--- src/rtl/seq_mul_ctrl.sv ---
// Two-requester round-robin front end sharing one shift-and-add unsigned multiplier.
// Optional macro SEQ_MUL_EARLY_EXIT_EN ends the CALC phase once the remaining multiplier is zero.
module seq_mul_ctrl #(
    parameter int p_width = 8
) (
    input  logic                   i_w_clk,
    input  logic                   i_w_rst_n,
    input  logic                   i_w_valid0,
    input  logic                   i_w_valid1,
    input  logic [p_width-1:0]     i_w_a0,
    input  logic [p_width-1:0]     i_w_b0,
    input  logic [p_width-1:0]     i_w_a1,
    input  logic [p_width-1:0]     i_w_b1,
    output logic                   o_w_ready0,
    output logic                   o_w_ready1,
    output logic [2*p_width-1:0]   o_w_p,
    output logic                   o_w_id,
    output logic                   o_w_valid,
    input  logic                   i_w_ready,
    output logic                   o_w_busy
);

    localparam int lp_pw = 2 * p_width;
    localparam int lp_cw = (p_width > 2) ? $clog2(p_width) : 1;
    localparam logic [lp_cw-1:0] lp_cnt_last = lp_cw'(p_width - 1);

    typedef enum logic [1:0] {
        ST_IDLE,
        ST_CALC,
        ST_DONE
    } state_t;

    state_t                r_state;
    state_t                w_state_nxt;
    logic [lp_pw-1:0]      r_mcand;
    logic [p_width-1:0]    r_mplier;
    logic [lp_pw-1:0]      r_acc;
    logic [lp_cw-1:0]      r_count;
    logic                  r_id;
    logic                  r_last;

    logic                  w_grant0;
    logic                  w_grant1;
    logic                  w_xfer;
    logic [p_width-1:0]    w_sel_a;
    logic [p_width-1:0]    w_sel_b;
    logic [p_width-1:0]    w_mplier_shr;
    logic [lp_pw-1:0]      w_acc_sum;
    logic                  w_calc_last;

    // Arbitration is only live in IDLE; a tie goes to the requester not served last.
    always_comb begin
        // NOTE: every always_comb output gets a default first so no path can infer a latch.
        w_grant0 = 1'b0;
        w_grant1 = 1'b0;
        if (r_state == ST_IDLE) begin
            if (i_w_valid0 && i_w_valid1) begin
                w_grant0 = r_last;
                w_grant1 = ~r_last;
            end else begin
                w_grant0 = i_w_valid0;
                w_grant1 = i_w_valid1;
            end
        end
    end

    assign w_xfer  = (w_grant0 & i_w_valid0) | (w_grant1 & i_w_valid1);
    assign w_sel_a = w_grant1 ? i_w_a1 : i_w_a0;
    assign w_sel_b = w_grant1 ? i_w_b1 : i_w_b0;

    assign w_mplier_shr = r_mplier >> 1;
    assign w_acc_sum    = r_mplier[0] ? (r_acc + r_mcand) : r_acc;

`ifdef SEQ_MUL_EARLY_EXIT_EN
    assign w_calc_last = (r_count == lp_cnt_last) || (w_mplier_shr == '0);
`else
    assign w_calc_last = (r_count == lp_cnt_last);
`endif

    always_ff @(posedge i_w_clk or negedge i_w_rst_n) begin
        // NOTE: sequential state is written with non-blocking assignments only.
        if (!i_w_rst_n) begin
            r_state <= ST_IDLE;
        end else begin
            r_state <= w_state_nxt;
        end
    end

    always_comb begin
        w_state_nxt = r_state;
        case (r_state)
            ST_IDLE: if (w_xfer)      w_state_nxt = ST_CALC;
            ST_CALC: if (w_calc_last) w_state_nxt = ST_DONE;
            ST_DONE: if (i_w_ready)   w_state_nxt = ST_IDLE;
            default:                  w_state_nxt = ST_IDLE;
        endcase
    end

    always_ff @(posedge i_w_clk or negedge i_w_rst_n) begin
        if (!i_w_rst_n) begin
            r_mcand  <= '0;
            r_mplier <= '0;
            r_acc    <= '0;
            r_count  <= '0;
            r_id     <= 1'b0;
            r_last   <= 1'b1;
        end else begin
            if (w_xfer) begin
                r_mcand  <= {{p_width{1'b0}}, w_sel_a};
                r_mplier <= w_sel_b;
                r_acc    <= '0;
                r_count  <= '0;
                r_id     <= w_grant1;
            end else if (r_state == ST_CALC) begin
                r_acc    <= w_acc_sum;
                r_mcand  <= r_mcand << 1;
                r_mplier <= w_mplier_shr;
                r_count  <= r_count + lp_cw'(1);
            end
            if ((r_state == ST_DONE) && i_w_ready) begin
                r_last <= r_id;
            end
        end
    end

    assign o_w_ready0 = w_grant0;
    assign o_w_ready1 = w_grant1;
    assign o_w_valid  = (r_state == ST_DONE);
    assign o_w_p      = o_w_valid ? r_acc : '0;
    assign o_w_id     = o_w_valid & r_id;
    assign o_w_busy   = (r_state != ST_IDLE);

endmodule

--- config.mk ---
export PLATFORM = asap7
export DESIGN_NAME = seq_mul_ctrl
export DESIGN_NICKNAME = d
export VERILOG_FILES = /design/src/rtl/seq_mul_ctrl.sv
export SDC_FILE = /design/constraint.sdc
export NUM_CORES = 1
export LEC_CHECK = 0
export ABC_AREA = 1
export BUFFER_PORTS_ARGS = -buffer_cell BUFx2_ASAP7_75t_R
export CORE_AREA = 1 1 18.7 13.7
export CORNER = BC
export DETAILED_ROUTE_END_ITERATION = 10
export DIE_AREA = 0 0 19.7 14.7
export GPL_TIMING_DRIVEN = 0
export PLACE_DENSITY = 0.47
export SKIP_LAST_GASP = 1
export SYNTH_ARGS = -nofsm -noshare
export SYNTH_HDL_FRONTEND = slang
export SYNTH_SLANG_ARGS = --single-unit
--- constraint.sdc ---
# times in ps, capacitances in fF
create_clock -name i_w_clk -period 194 [get_ports i_w_clk]
set_input_delay 58.2 -clock i_w_clk [delete_from_list [all_inputs] [get_ports i_w_clk]]
set_output_delay 58.2 -clock i_w_clk [all_outputs]
set_load 1 [all_outputs]
==> run_results.csv, run 1 <==
group,metric,value,unit
sta,fin_crit,230,ps
logic_synthesis,yosys.area.top_type,"DFFASRHQNx1",
sta,min_period_over_period,1.18,
critical_path,crit_path_end_kind,"output port",
routing,finalWirelength,1420,um
layout,fin_util,0.315,
logic_synthesis,synth-seq-cells,47,
run_status,status,"complete, but fails checks",
cts,cts_tree,"built",
cts,htree_levels,2,
floorplanning,pin_count,58,
floorplanning,die_w,19.7,um
critical_path,cp.arrival,171,ps
routing,drt-pass1-iter-count,4,
critical_path,critPathMaxFanout,6,
logic_synthesis,async_reset_ff_frac,1.00,
routing,drtAntennaViolNets,0,
critical_path,crit_type,"reg -> out",
routing,vias,4317,
sta,setup_viol_count_final,36,
layout,num_antenna_cells,0,
sta,maxSlewHeadroom,0.425,
logic_synthesis,ys_dominant_reg_cell,"DFFASRHQNx1",
routing,drt-initial-drc-count,51,
job,maxCapViolCount,0,
pwr,leakage,0.0403,uW
sta,hold_viol_final,0,
place,dp_slack,-19.9,ps
logic_synthesis,synth_area_per_cell,0.128,um2
global_route,grt_pass1_vias,3951,
global_route,grt.total_usage,0.0572,
cts,clkSinkCount,47,
layout,drive_gt1_frac,0.368,
logic_synthesis,synth_area,54.0,um2
cts,cts_buffers,5,
layout,layout.nets,610,
logic_synthesis,synth_top_area_frac,0.330,
place,dp_hpwl,1040,um
place,dp_cells,616,
pwr,p_per_area,47600,mW/mm2
global_route,grt_pass1_wl,2030,um
routing,drc,0,
floorplanning,rows,46,
logic_synthesis,ys_top_cells_by_count,"INVx1, DFFASRHQNx1, NAND2x1",
layout,design_area,69.2,um2
cts,clock_latency,45,ps
floorplanning,die-area,290,um2
routing,wl_per_cell,2.13,um
sta,skew,3.79,ps
critical_path,cp-start-kind,"register",
logic_synthesis,synthCells,421,
sta,fmax,4360,MHz
logic_synthesis,ys_seq_area_frac,0.330,
pwr,ir_drop,7.16,mV
logic_synthesis,yosysMostFrequentCell,"INVx1",
global_route,gr-total-overflow,0,
sta,rsz0062_at_grt,"true",
layout,area_delta_synth_final,28.0,%
layout,layoutNonFillerInstCount,665,
global_route,grt_max_degree,48,
run_status,violations,"setup timing",
sta,fin_ws,-35.6,ps
logic_synthesis,yosys-top-cells-area,"DFFASRHQNx1, NAND2x1, OAI21x1",
floorplanning,core-area,219,um2
sta,maxSlewViolCount,0,
min_path,hp-class,"in -> reg",
place,port_buffers,57,
cts,cts_hold_buf,0,
routing,vias_per_cell,6.49,
logic_synthesis,synth_cell_types,39,
cts,clockBufferDepth,2,
place,place_congestion,0.541,
floorplanning,start_util,0.246,
cts,clk_pin_slew,23,ps
floorplanning,die_y,14.7,um
logic_synthesis,ys_warn_count,1,
place,place_area,62.9,um2
critical_path,cp.required,136,ps
cts,cts-root-buf,"BUFx4",
sta,tightest_slew,184,ps
layout make-up:
cell class,instances,area [um2]
flip-flops and latches,47,17.8
inverters,72,3.38
plain buffers,14,1.95
repair buffers,98,8.47
clock buffers,7,0.977
clock inverters,1,0.102
well taps,92,2.68
multi-input cells,287,31.7
fillers,1072,150
tie cells,47,2.06
worst max-delay path, cell delays in order (launching register included):
cell and delay, ps:
DFFASRHQNx1 54, BUFx6f 21, BUFx6f 15, AND3x1 21
BUFx3 14
flip-flops by register name (all words and copies together) (netlist names):
name and count:
r_acc 16, r_count 3, r_id 1, r_last 1, r_mcand 16, r_mplier 8
r_state 2
where the power goes:
| part | internal (uW) | leakage, uW | switching [uW] |
|---|---|---|---|
| clock | 136 | 0.000919 | 131 |
| combinational | 1090 | 0.0341 | 1210 |
| sequential | 577 | 0.00524 | 153 |
| total | 1800 | 0.0403 | 1490 |
placed cells by master (no fill, tap or decap), types with 7 or more instances in the layout:
cell and instances:
NOR2x1 25, AO21x1 29, BUFx3 47, TIEHIx1 47, INVx1 61, AND2x4 7
AND3x1 27, OAI21x1 28, NAND2x1 40, BUFx2 45, NOR2x2 7, BUFx6f 14
AOI21x1 19, AO221x1 11, XNOR2x2 7, AO32x1 14, DFFASRHQNx1 47, AND2x2 19
INVx2 9, XOR2x2 13, NAND2x2 7
final timing paths:
kind | from | end | slack, ps | cells after the start
setup reg to reg | r_mcand[3] | r_acc[5] | -12 | 7
setup / recovery | r_state[0] | o_w_id | -36 | 4
hold reg to reg | r_count[1] | r_count[1] | 46 | 1
min in group asynchronous | i_w_rst_n | r_mcand[15] | 38 | 1
max in group asynchronous | i_w_rst_n | r_last | 88 | 1
hold / removal | i_w_ready | r_last | 26 | 2
timing repair:
action | in CTS | in global routing
gates resized for setup | 30 | 31
setup buffers | 20 | 16
setup endpoints to repair | 44 | 51
pin swaps | 15 | 27
cloned | 0 | 5
routing by layer:
| metal | GRT usage | wire (um) | vias to the layer above |
|---|---|---|---|
| M7 | 0 | 0 | - |
| M6 | 0 | 0 | 0 |
| M5 | 0.0177 | 55 | 0 |
| M4 | 0.0164 | 109 | 56 |
| M3 | 0.103 | 625 | 217 |
| M2 | 0.143 | 625 | 2408 |
| M1 | - | - | 1636 |
logic make-up after synthesis:
kind of cell	count (synthesis)	share of synthesized area
compound gates	118	0.248
xor+xnor	24	0.0723
fa+ha+maj	4	0.0111
buf+inv	86	0.0888
flops	47	0.330
other cells	1	0.000809
simple gates	141	0.249
stage by stage:
step           hold WS [ps]  total power, uW  TNS [ps]
6_report               25.7             3290      -739
5_1_grt                22.5             3430     -1006
4_1_cts                24.3             3140      -755
3_5_place_dp           45.3             2740      -565
3_3_place_gp           43.8             2730      -545
2_1_floorplan          32.4             2490         0
(Power assumes the default switching activity.)
==> run 2: changes to the inputs <==
--- a/config.mk
+++ b/config.mk
@@ -7,10 +7,10 @@
 export LEC_CHECK = 0
 export ABC_AREA = 1
 export BUFFER_PORTS_ARGS = -buffer_cell BUFx2_ASAP7_75t_R
-export CORE_AREA = 1 1 18.7 13.7
+export CORE_AREA = 1 1 16.6 15.3
 export CORNER = BC
 export DETAILED_ROUTE_END_ITERATION = 10
-export DIE_AREA = 0 0 19.7 14.7
+export DIE_AREA = 0 0 17.6 16.3
 export GPL_TIMING_DRIVEN = 0
 export PLACE_DENSITY = 0.47
 export SKIP_LAST_GASP = 1
==> run 2 against run 1 <==
- the run still ends with setup timing unresolved
- via count down 2.2%
- first-iteration DRC count up 110%
- global-route usage down 0.12 points
- sequential power about the same
- flip-flop and latch count unchanged
- clock skew up 0.32 ps
- critical path depth unchanged
- non-clock buffer count up 2
- critical path type unchanged
- critical endpoint is now o_w_p[8]
==> run_results.csv, run 2 (synthesis gave the netlist of run 1 again) <==
group,metric,value,unit
layout,num_antenna_cells,0,
global_route,gr-total-overflow,0,
job,maxCapViolCount,0,
floorplanning,pin_count,58,
critical_path,reg2reg_depth,9,
sta,skew,4.12,ps
layout,design_area,70.6,um2
min_path,hp-class,"in -> reg",
floorplanning,core-area,218,um2
run_status,status,"complete, but fails checks",
critical_path,crit_slowest_cell,"DFFASRHQNx1",
routing,drc,0,
pwr,pwr-share-seq,0.218,
pwr,swShare,0.451,
global_route,grt_max_degree,48,
sta,min_period_over_period,1.22,
routing,wl_per_cell,1.92,um
floorplanning,rows,52,
pwr,comb_power_share,0.705,
layout,area_delta_synth_final,30.7,%
layout,reg_top3,"r_acc: 16 flops, r_mcand: 16 flops, r_mplier: 8 flops",
floorplanning,die_y,16.3,um
cts,htree_levels,2,
critical_path,startpoint,"r_state[1]",
critical_path,r2r-start,"r_state[1]",
global_route,grt_pass1_vias,3987,
place,place_congestion,0.551,
sta,maxSlewHeadroom,0.457,
cts,clk_pin_slew,24,ps
layout,layout_commonest_cell,"INVx1",
pwr,clkPwrFrac,0.077,
cts,cts-root-buf,"BUFx4",
critical_path,crit_end,"o_w_p[8]",
global_route,grt_pass1_wl,2010,um
floorplanning,start_util,0.248,
layout,layoutNonFillerInstCount,680,
critical_path,rr_endpoint,"r_acc[10]",
sta,setup_viol_count_final,61,
run_status,violations,"setup timing",
cts,clockBufferDepth,2,
layout,final_cell_mix,"INVx1, BUFx2, DFFASRHQNx1, TIEHIx1, BUFx3",
pwr,internal_power,1830,uW
routing,finalWirelength,1310,um
place,place_area,63.2,um2
pwr,p_sw,1510,uW
place,dp_cells,628,
cts,clock_latency,46,ps
min_path,min_from,"i_w_ready",
routing,drt-initial-drc-count,109,
pwr,leakage,0.0415,uW
critical_path,cp_cell_sequence,"INVx2 > BUFx6f > AND3x1 > BUFx2",
sta,hold_viol_final,0,
floorplanning,die-area,287,um2
layout,drive_gt1_frac,0.382,
sta,rsz0062_at_grt,"true",
global_route,grt.total_usage,0.0559,
cts,cts_tree,"built",
critical_path,reg2reg_slack,-16,ps
cts,clkSinkCount,47,
place,dp_hpwl,996,um
critical_path,cp-start-kind,"register",
sta,maxSlewViolCount,0,
cts,cts_buffers,5,
routing,drtAntennaViolNets,0,
layout,fin_util,0.324,
critical_path,crit_type,"reg -> out",
critical_path,max_stage_delay,57,ps
routing,vias_per_cell,6.21,
sta,fin_ws,-41.9,ps
critical_path,crit_path_end_kind,"output port",
sta,tns,-1146,ps
critical_path,cp.required,136,ps
sta,fin_crit,236,ps
sta,tightest_slew,174,ps
critical_path,cp.arrival,178,ps
layout,layout.nets,613,
sta,timing.hold.ws,24.3,ps
critical_path,critPathMaxFanout,10,
routing,vias,4220,
place,port_buffers,57,
pwr,p_per_area,47200,mW/mm2
floorplanning,die_w,17.6,um
routing,drt-pass1-iter-count,3,
pwr,ir_drop,9.41,mV
sta,fmax,4240,MHz
[run 2: through the flow]
step           total power, uW  setup WS, ps
2_1_floorplan             2490          2.33
3_3_place_gp              2720         -17.9
3_5_place_dp              2720         -20.5
4_1_cts                   3210         -43.1
5_1_grt                   3470         -50.4
6_report                  3340         -41.9
[run 2: area by class of cell]
class                      instances  area [um2]
buffer                            13        1.85
inverter                          72        3.53
tie                               47        2.06
multi-input combinational        287        32.1
tap                              104        3.03
sequential                        47        17.8
clock buffer                       7       0.919
timing repair buffer             101        8.88
clock inverter                     1       0.321
fill                            1048         148
timing repair inverter             1       0.102
[run 2: how the worst min path moves through the flow]
stage | endpoint | depth (start not counted)
floorplan | r_last | 0
global placement | r_count[1] | 1
detailed placement | r_count[1] | 1
CTS | r_last | 2
global route | r_last | 2
finish | r_last | 2
[run 2: power groups by stage]
stage	Combinational [uW]	Clock [uW]	Sequential (uW)
finish	2350	257	728
CTS	2220	264	731
floorplan	1750	0	742
global placement	1960	0	760
detailed placement	1960	0	763
global route	2450	274	741
[run 2: metal layers]
layer	wire length, um	global-route usage
M2	537	0.129
M4	81	0.0127
M6	0	0
M3	631	0.112
M7	0	0
M5	55	0.0183
[run 2: worst max-delay path: cells and delay by family, from the launching register on]
kind	cells	cell delay (ps)
and+or+nand+nor	1	18
buffers and inverters	3	51
DFF	1	57
[run 2: repair_timing]
action	in CTS	in global routing
endpoints found under the setup margin	44	59
pin swaps	25	11
cloned	1	2
gates resized for setup	42	26
hold buffers	0	0
setup buffers	30	13
==> run 3: changes to the inputs <==
--- a/config.mk
+++ b/config.mk
@@ -12,7 +12,7 @@
 export DETAILED_ROUTE_END_ITERATION = 10
 export DIE_AREA = 0 0 17.6 16.3
 export GPL_TIMING_DRIVEN = 0
-export PLACE_DENSITY = 0.47
+export PLACE_DENSITY = 0.45
 export SKIP_LAST_GASP = 1
 export SYNTH_ARGS = -nofsm -noshare
 export SYNTH_HDL_FRONTEND = slang
==> run 3 against run 2 <==
- the run still ends with setup timing unresolved
- clock-buffer cell count decreased by 1
- flip-flop and latch count stayed put
- clock skew down 0.084 ps
- fmax rose by 2.9%
- worst hold slack improved by 0.19 ps
- final cell count down 1.6%
- largest power group unchanged
- highest routed layer unchanged
==> run_results.csv, run 3 (synthesis gave the netlist of run 1 again) <==
group,metric,value,unit
layout,layout_commonest_cell,"INVx1",
routing,wl_per_cell,1.97,um
cts,clk_pin_slew,23,ps
layout,area_delta_synth_final,26.4,%
layout,regArea,17.8,um2
cts,clock_latency,46,ps
layout,drive_gt1_frac,0.358,
layout,num_antenna_cells,0,
layout,fill_cells,1061,
sta,maxSlewHeadroom,0.421,
cts,clockBufferDepth,2,
floorplanning,rows,52,
sta,min_period_over_period,1.18,
sta,rsz0062_at_grt,"true",
global_route,grt.total_usage,0.0572,
critical_path,cp.arrival,171,ps
cts,cts_tree,"built",
routing,drt-pass1-iter-count,4,
place,place_congestion,0.552,
critical_path,reg2reg_depth,10,
sta,setup_viol_count_final,30,
cts,cts-root-buf,"BUFx4",
run_status,violations,"setup timing",
sta,skew,4.03,ps
routing,finalWirelength,1320,um
routing,wl_m3,655,um
global_route,grt_max_degree,48,
sta,tightest_slew,185,ps
sta,tns,-702,ps
cts,clkSinkCount,47,
floorplanning,start_util,0.248,
routing,vias_per_cell,6.13,
job,maxCapViolCount,0,
routing,wl_m2,544,um
global_route,grt_pass1_wl,2040,um
critical_path,crit_path_end_kind,"output port",
place,place_area,63.2,um2
global_route,gr-total-overflow,0,
routing,drt-initial-drc-count,157,
global_route,grt_pass1_vias,4032,
min_path,hp-class,"in -> reg",
sta,maxSlewViolCount,0,
cts,htree_levels,2,
pwr,p_per_area,46300,mW/mm2
layout,multi_input_area,31.7,um2
pwr,ir_drop,7.41,mV
sta,fmax,4360,MHz
place,port_buffers,57,
layout,final_cell_mix,"INVx1, BUFx2, DFFASRHQNx1, TIEHIx1, BUFx3",
critical_path,crit_type,"reg -> out",
critical_path,critPathMaxFanout,10,
floorplanning,pin_count,58,
floorplanning,die_y,16.3,um
run_status,status,"complete, but fails checks",
cts,cts_hold_buf,0,
sta,hold_viol_final,0,
layout,reg_top3,"r_acc: 16 flops, r_mcand: 16 flops, r_mplier: 8 flops",
routing,vias,4101,
sta,fin_crit,229,ps
cts,cts_buffers,5,
layout,design_area,68.3,um2
place,dp_slack,-20.2,ps
pwr,leakage,0.0391,uW
floorplanning,die-area,287,um2
layout,layout.nets,603,
routing,drtAntennaViolNets,0,
routing,drc,0,
routing,wl_m4,64,um
min_path,whs_path_depth,2,
sta,fin_ws,-35.3,ps
floorplanning,core-area,218,um2
critical_path,cp-start-kind,"register",
place,dp_hpwl,1020,um
floorplanning,die_w,17.6,um
layout,fin_util,0.313,
critical_path,cp.required,136,ps
sta,timing.hold.ws,24.5,ps
[run 3: area by class of cell]
cell class / count / area share
multi-input combinational: 287 / 0.464
sequential: 47 / 0.261
timing repair buffer: 92 / 0.113
inverter: 72 / 0.0499
tap: 104 / 0.0444
tie: 47 / 0.0301
buffer: 13 / 0.0262
clock buffer: 6 / 0.0100
clock inverter: 1 / 0.00149
[run 3: power by group]
group / switching [uW] / leakage, uW / internal, uW / total (uW)
Combinational: 1170 / 0.0332 / 1050 / 2220
Clock: 129 / 0.000614 / 89.8 / 219
Sequential: 149 / 0.00524 / 577 / 727
Total: 1450 / 0.0391 / 1720 / 3170
[run 3: critical path, stage by stage (launching register included)]
cell	delay, ps
DFFASRHQNx1	53
BUFx6f	21
BUFx12f	16
AND3x1	18
BUFx2	14
[run 3: routing by layer]
metal | global-route usage | vias to the layer above | part of all wire
M5 | 0.0170 | 0 | 0.042
M7 | 0 | - | 0
M4 | 0.0146 | 52 | 0.049
M1 | - | 1618 | -
M6 | 0 | 0 | 0
M2 | 0.130 | 2282 | 0.41
M3 | 0.117 | 149 | 0.50
[run 3: metrics by stage]
| stage | cells | power (uW) |
|---|---|---|
| after detailed placement | 628 | 2730 |
| after global routing | 669 | 3300 |
| after global placement | 628 | 2720 |
| after floorplan | 467 | 2490 |
| final | 669 | 3170 |
| after CTS | 658 | 3090 |
[run 3: final timing paths]
check / startpoint / slack, ps / end
worst max register to register: r_acc[0] / -8 / r_acc[14]
max in group asynchronous: i_w_rst_n / 82 / r_last
worst max-delay path: r_state[0] / -35 / o_w_p[13]
worst min register to register: r_count[1] / 44 / r_count[1]
min in group asynchronous: i_w_rst_n / 39 / r_mcand[14]
worst min-delay path: i_w_ready / 24 / r_last
[run 3: what timing repair did]
action / CTS / global route
resized for setup: 21 / 20
setup buffers: 24 / 11
setup endpoints to repair: 42 / 50
cloned: 0 / 0
pin swaps: 16 / 29
